===== src/rtl/uart_host_ctrl.sv =====
// uart_host_ctrl: polls UART status, drains RX bytes, round-robin TX arbitration.
// Define UART_HOST_CTRL_ERR_DROP_EN to drop framing/parity-errored RX bytes.
`timescale 1ns/1ps
module uart_host_ctrl #(
  parameter int NREQ    = 4,
  parameter int HOLDOFF = 2
) (
  input  logic              clk,
  input  logic              reset,
  input  logic [NREQ-1:0]   req_valid,
  input  logic [8*NREQ-1:0] req_data,
  output logic [NREQ-1:0]   req_ack,
  input  logic [7:0]        uart_data_out,
  output logic              read_status,
  output logic              read_data,
  output logic              tx_load,
  output logic [7:0]        tx_data,
  output logic              rx_valid,
  output logic [7:0]        rx_byte,
  output logic [2:0]        rx_err,
  output logic [7:0]        drop_cnt
);

  localparam int RW = (NREQ > 1) ? $clog2(NREQ) : 1;
  localparam int HW = (HOLDOFF > 1) ? $clog2(HOLDOFF) : 1;
  localparam logic [RW-1:0] RR_RST = RW'(NREQ - 1);
  localparam logic [HW-1:0] HOLD_LAST = HW'(HOLDOFF - 1);

  typedef enum logic [2:0] {
    S_POLL,
    S_EVAL,
    S_RD,
    S_LOAD,
    S_HOLD
  } state_e;

  state_e state_q, state_d;
  logic [4:0]    stat_q, stat_d;
  logic [RW-1:0] rr_q, rr_d;
  logic [HW-1:0] hold_q, hold_d;
  logic          rx_valid_q, rx_valid_d;
  logic [7:0]    rx_byte_q, rx_byte_d;
  logic [2:0]    rx_err_q, rx_err_d;
  logic [7:0]    drop_q, drop_d;

  logic [RW-1:0] grant;
  logic [RW-1:0] sel;
  logic          grant_ok;
  logic          drop_hit;
  logic          unused_hi;

  assign unused_hi = ^uart_data_out[7:5];

`ifdef UART_HOST_CTRL_ERR_DROP_EN
  assign drop_hit = stat_q[3] | stat_q[2];
`else
  assign drop_hit = 1'b0;
`endif

  // First valid requester after the last winner, wrapping at NREQ.
  always_comb begin
    grant    = '0;
    sel      = '0;
    grant_ok = 1'b0;
    for (int k = 1; k <= NREQ; k++) begin
      sel = RW'((int'(rr_q) + k) % NREQ);
      if (!grant_ok && req_valid[sel]) begin
        grant_ok = 1'b1;
        grant    = sel;
      end
    end
  end

  always_comb begin
    state_d     = state_q;
    stat_d      = stat_q;
    rr_d        = rr_q;
    hold_d      = hold_q;
    rx_valid_d  = 1'b0;
    rx_byte_d   = rx_byte_q;
    rx_err_d    = rx_err_q;
    drop_d      = drop_q;
    read_status = 1'b0;
    read_data   = 1'b0;
    tx_load     = 1'b0;
    tx_data     = 8'h00;
    req_ack     = '0;
    unique case (state_q)
      S_POLL: begin
        read_status = 1'b1;
        stat_d      = uart_data_out[4:0];
        state_d     = S_EVAL;
      end
      S_EVAL: begin
        if (stat_q[0]) begin
          state_d = S_RD;
        end else if (stat_q[1] && |req_valid) begin
          state_d = S_LOAD;
        end else begin
          state_d = S_POLL;
        end
      end
      S_RD: begin
        read_data = 1'b1;
        state_d   = S_POLL;
        if (drop_hit) begin
          if (drop_q != 8'hFF) begin
            drop_d = drop_q + 8'd1;
          end
        end else begin
          rx_valid_d = 1'b1;
          rx_byte_d  = uart_data_out;
          rx_err_d   = stat_q[4:2];
        end
      end
      S_LOAD: begin
        if (grant_ok) begin
          tx_load        = 1'b1;
          tx_data        = req_data[8*int'(grant) +: 8];
          req_ack[grant] = 1'b1;
          rr_d           = grant;
          hold_d         = HOLD_LAST;
          state_d        = S_HOLD;
        end else begin
          state_d = S_POLL;
        end
      end
      S_HOLD: begin
        if (hold_q == '0) begin
          state_d = S_POLL;
        end else begin
          hold_d = hold_q - HW'(1);
        end
      end
      default: state_d = S_POLL;
    endcase
    // No strobe may leak out while reset is held.
    if (reset) begin
      read_status = 1'b0;
      read_data   = 1'b0;
      tx_load     = 1'b0;
      tx_data     = 8'h00;
      req_ack     = '0;
    end
  end

  always_ff @(posedge clk) begin
    if (reset) begin
      state_q    <= S_POLL;
      stat_q     <= '0;
      rr_q       <= RR_RST;
      hold_q     <= '0;
      rx_valid_q <= 1'b0;
      rx_byte_q  <= 8'h00;
      rx_err_q   <= 3'b000;
      drop_q     <= 8'h00;
    end else begin
      state_q    <= state_d;
      stat_q     <= stat_d;
      rr_q       <= rr_d;
      hold_q     <= hold_d;
      rx_valid_q <= rx_valid_d;
      rx_byte_q  <= rx_byte_d;
      rx_err_q   <= rx_err_d;
      drop_q     <= drop_d;
    end
  end

  assign rx_valid = rx_valid_q;
  assign rx_byte  = rx_byte_q;
  assign rx_err   = rx_err_q;
  assign drop_cnt = drop_q;

endmodule


===== config.mk =====
export PLATFORM = asap7
export DESIGN_NAME = uart_host_ctrl
export DESIGN_NICKNAME = d
export VERILOG_FILES = /design/src/rtl/uart_host_ctrl.sv
export SDC_FILE = /design/constraint.sdc
export NUM_CORES = 1
export LEC_CHECK = 0
export BUFFER_PORTS_ARGS = -buffer_cell BUFx2_ASAP7_75t_R
export CAP_MARGIN = 20
export CORE_MARGIN = 1.5
export CORE_UTILIZATION = 50
export CORNER = WC
export DETAILED_ROUTE_END_ITERATION = 7
export PLACE_DENSITY = 0.82
export SYNTH_ARGS = -nofsm -noshare
export SYNTH_HDL_FRONTEND = slang
export SYNTH_SLANG_ARGS = --single-unit

===== constraint.sdc =====
# times in ps, capacitances in fF
create_clock -name clk -period 500 [get_ports clk]
set_clock_uncertainty 15 [all_clocks]
set_input_delay 75 -clock clk [delete_from_list [all_inputs] [get_ports clk]]
set_output_delay 75 -clock clk [all_outputs]
set_load 2 [all_outputs]

Yosys cells after proc, flatten, opt, wreduce, memory -nomap -nowiden
Cells that the tools add are included.

Order comparisons: 6. Equal/unequal tests: 6. Shifts and indexed selects: 1. Reduce and logical (&&, ||, !) cells: 13. Bitwise gates (word level): 0. Divide/modulo/power cells: 0. Multipliers: 0. $add $sub $neg: 5. Muxes and demuxes: 39.

Operators with widths (count): $shiftx A32 B6 Y8 (1); $mux W8 (3); $mux W1 (18); $lt A2 B3 Y1 const B (5); $mux W2 (6); $mux W4 (3); $pmux W3 S4 (1); $bmux W1 S2 (4); $eq A3 B2 Y1 const B (2); $mux W3 (2); $logic_and A1 B1 Y1 (5); $add A2 B1 Y2 const B (2); $add A2 B2 Y2 const B (2); $ne A2 B2 Y1 const B (2); $reduce_and A2 Y1 (2); $reduce_or A4 Y1 (1); $eq A3 B1 Y1 const B (1); $eq A3 B3 Y1 const B (1); $logic_not A1 Y1 (3); $logic_not A3 Y1 (1); $demux W1 S2 (1); $ge A2 B1 Y1 const B (1); $pmux W1 S2 (1); $reduce_bool A2 Y1 (1); $sub A1 B1 Y1 const B (1).

Bits of input ports: 46. Output and inout port bits: 35. Memories: 0. Word-level logic and storage cells: 77. Bits in latches: 0. Memory bits (writable): 0. Register bits after elaboration: 23. ROM bits: 0.

Logic depth before layout (Yosys ltp)
Depth in word-level cells: 20. Gate-level depth with buffers: 6. Mapped depth without buffers: 5.

Worst setup path before layout
OpenSTA, ideal clock, no wires.

Path kind: register to output. From: register rr_q[1]. To: output port tx_data[1]. Buffers on the path: 1. Data arrival time: 368.8 ps. Required time: 410.0 ps. Slack: 41.2 ps. Cell stages (with the launch flop): 7. Cells stage by stage: DFFHQNx1 > AND2x2 > AOI21x1 > OA21x2 > BUFx6f > AND5x1 > AO221x2.

Word-level cells in the longest chain between the ends: 17. Elaborated cells on any way between the ends: 30. Classes of those cells: add/sub (4); shift (1); mux (19); reduce/logical (6).

Ends and longest elaborated chain: start, declared (line 39) `logic [RW-1:0] rr_q, rr_d;`; start signal, assigned (line 160) `rr_q <= rr_d;`; $add A2 B1 Y2 (line 66) `sel = RW'((int'(rr_q) + k) % NREQ);`; $bmux W1 S2 (line 67) `if (!grant_ok && req_valid[sel]) begin`; $mux W1 (not written as such) (line 67); $mux W1 (line 67); $logic_not A1 Y1 (line 67); $logic_and A1 B1 Y1 (line 67); $mux W1 (line 67); $logic_not A1 Y1 (line 67); $logic_and A1 B1 Y1 (line 67); $mux W1 (line 67); $logic_not A1 Y1 (line 67); $logic_and A1 B1 Y1 (line 67); $mux W2 (line 67); $shiftx A32 B6 Y8 (line 119) `tx_data = req_data[8*int'(grant) +: 8];`; $mux W8 * (line 117) `if (grant_ok) begin`; $mux W8 * (line 88) `unique case (state_q)`; $mux W8 * (line 138) `if (reset) begin`; end, declared (line 17) `output logic [7:0] tx_data,`.

Mark *: on every way between the ends. The rest lies on a longest branch, timed or not. The select of a mux whose other input is x is not followed.

Final worst setup path
From: register rr_q[1]. To: output port tx_data[3].

Same word-level chain as after synthesis.

==> reports/metrics.cfg <==
[detailed_routing]
detail-route-antenna-nets=0
routed_via_density=6.847
routed_wl_um=638
post_drt_wl_per_cell_um=1.839
drcViolationCount=0
drtIter0Drc=89
vias=2376
firstDrtPassIters=4

[power_and_ir_drop]
p_sw_share_pct=27.88
powerDensity_mw_per_mm2=3691
pwr-share-clk_pct=28.3
p_leak_nw=449.7
internal_power_uw=86.84
switchingPower_uw=33.75
ir_drop_mv=1.452
p_seq_share_pct=41.5
pwr-share-comb_pct=30.2

[worst_setup_path]
slowest_delay_ps=113
cp-end-kind=primary output
worst-path-max-fanout=20
r2r-start=state_q[0]
crit_type=flip-flop to primary output
endpoint=tx_data[3]
reg2regPathDepth=6
startpoint=rr_q[1]
critPathArrivalTime_ps=495
cp.required_ps=410
critPathLaunchType=flip-flop
regToRegSetupSlack_ps=105
path_cells=BUFx3 -> OR3x1 -> AO32x1 -> BUFx6f -> AND5x1 -> AO221x2 -> BUFx2
timing.rr.end=rx_err[1]
cp_slowest_cell=DFFHQNx1

[yosys]
synth.distinct_cells=30
netlist_area_um2=26.13
synth.yosys.seq_area_share_pct=25.67
synth_area_per_cell_um2=0.1141
synth.area.top_cells=DFFHQNx1 (26%), OA211x2 (11%), BUFx2 (9.5%)
yosysTopAreaCell=DFFHQNx1
synth_seq_cells=23
ys.warnings.count=1
synth_top_area_share_pct=25.67
syn_inst=229

[place]
io_buffers=72
pre_cts_ws_ps=5.245
post-place-cells=335
place_congestion=0.5554
hpwl_um=493

[sta]
setup_ws_ps=-85.45
max_freq_mhz=1708
slew_violations=0
slew_headroom_pct=63.88
setup_viol=12
post-route-min-period_ps=585.5
hold_violations=0
setup-tns-final_ps=-849.4
worst_hold_slack_ps=22.20
rsz0062_at_grt=true
worst_slew_pin_slew_ps=115.6
fin_crit_sh_pct=117.1

[clock_tree]
path_clk_slew_ps=67
cts_buffers=3
clock_latency_ps=75
cts_tree=done
cts_max_path_buffers=2
root_buffer=BUFx2
h-tree-depth=1
cts.sinks=23

[cells_and_area]
finalNetCount=342
fin_cells=347
syn2layout_area_growth_pct=25.50
postLayoutCoreUtil_pct=65.04
drive_gt1_share_pct=53.22
num_antenna_cells=0
fillers=266

[grt]
top_usage_layer=M2
grt_use_total_pct=7.212
grt_pass1_vias=2198
use_m3_pct=13.63
grt_start_max_net_pins=21
grt_pass1_wl_um=971
use_m2_pct=16.38
use_m4_pct=1.712
overflow=0

[status]
violations=setup timing
outcome=finished with violations

[die]
die_w_um=10.23
initial_core_util_pct=51.82
pin_count=81
fp.dieArea_um2=104.6
die_h_um=10.23
rows=26
core_area_um2=50.42

[flow_run]
drv_cap=0

[hold_path]
hp-class=primary input to flip-flop

[cell usage after synthesis]
cell,n
BUFx12f,1
BUFx3,2
NAND2x2,1
AO221x1,9
AND4x1,1
AND4x2,1
AND5x1,8
OA21x2,3
AO21x1,4
OAI21x1,3
TIELOx1,1
NOR3x2,1
NOR2x1,4
AND3x1,14
DFFHQNx1,23
OR2x2,1
NAND2x1,18
AO21x2,1
OA211x2,24
AO221x2,7
BUFx6f,1
OR4x1,3
AND2x4,1
AND2x2,19
OR3x1,5
INVx1,26
BUFx2,34
AOI21x1,3
AO32x1,9
INVx2,1
[sequential cells by signal, summed over array words and instances (netlist names)]
| register | cells |
|---|---|
| rx_err | 3 |
| stat_q | 5 |
| rx_valid | 1 |
| state_q | 3 |
| hold_q | 1 |
| rx_byte | 8 |
| rr_q | 2 |
[power by group through the flow]
stage          Clock [mW]  Combinational (mW)  Sequential [mW]
2_1_floorplan           0              0.0279           0.0519
3_3_place_gp            0              0.0344           0.0521
3_5_place_dp            0              0.0345           0.0522
4_1_cts            0.0346              0.0355           0.0504
5_1_grt            0.0361              0.0382           0.0505
6_report           0.0342              0.0366           0.0502
[critical path: cells and delay by family (launching register included)]
family / cells / cell delay [ps]
AO/OA/AOI/OAI: 2 / 102
buffers and inverters: 3 / 118
flip-flops: 1 / 113
AND/OR/NAND/NOR: 2 / 88
[cell usage in the layout, fill, tap and decap left out, types with 5 or more instances in the layout]
cell type and instances:
AND2x2 19, AND3x1 14, AND5x1 8, AO221x1 9, AO221x2 7, AO32x1 9, BUFx2 81, BUFx3 10
DFFHQNx1 23, INVx1 26, NAND2x1 18, OA211x2 24, OR3x1 5, TIELOx1 8
[repair_timing]
action,4_1_cts,5_1_grt
resized for setup,8,1
cloned,1,0
pin swaps,2,1
setup endpoints to repair,12,13
setup buffers,4,2
hold buffers,0,1
hold endpoints to repair,0,1
[worst min path at each step]
stage                startpoint  cells after the start         end
5_1_grt        uart_data_out[5]                      2  rx_byte[5]
6_report       uart_data_out[5]                      2  rx_byte[5]
4_1_cts                   reset                      2      hold_q
2_1_floorplan            hold_q                      2      hold_q
3_5_place_dp          stat_q[0]                      2  state_q[1]
3_3_place_gp          stat_q[0]                      2  state_q[1]
[kinds of logic after synthesis]
| group | synth area share [%] |
|---|---|
| AO/OA/AOI/OAI | 29.63 |
| buffers and inverters | 16.29 |
| flip-flops | 25.67 |
| other | 0.1674 |
| AND/OR/NAND/NOR | 28.24 |
[through the flow]
stage / instance area [um2] / total power, mW
after floorplan: 26.43 / 0.07981
after global placement: 31.30 / 0.08656
after detailed placement: 31.30 / 0.08671
after CTS: 32.56 / 0.1205
after global routing: 32.79 / 0.1248
final: 32.79 / 0.1210
[layer usage]
| layer | vias up | part of all wire, % | wire length [um] |
|---|---|---|---|
| M7 | - | 0 | 0 |
| M6 | 0 | 0 | 0 |
| M5 | 0 | 7.8 | 50 |
| M4 | 47 | 12 | 79 |
| M3 | 202 | 44 | 278 |
| M2 | 1191 | 36 | 229 |
| M1 | 936 | - | - |
[final cells by class]
| type | count | area [um2] | share of cell area (%) |
|---|---|---|---|
| clock buffers | 4 | 0.6561 | 2.001 |
| inverters | 27 | 1.196 | 3.646 |
| repair buffers | 92 | 7.144 | 21.79 |
| multi-input cells | 141 | 15.22 | 46.42 |
| flip-flops and latches | 23 | 6.707 | 20.45 |
| well taps | 52 | 1.516 | 4.624 |
| tie cells | 8 | 0.3499 | 1.067 |
Power figures use the tool's default switching activity.
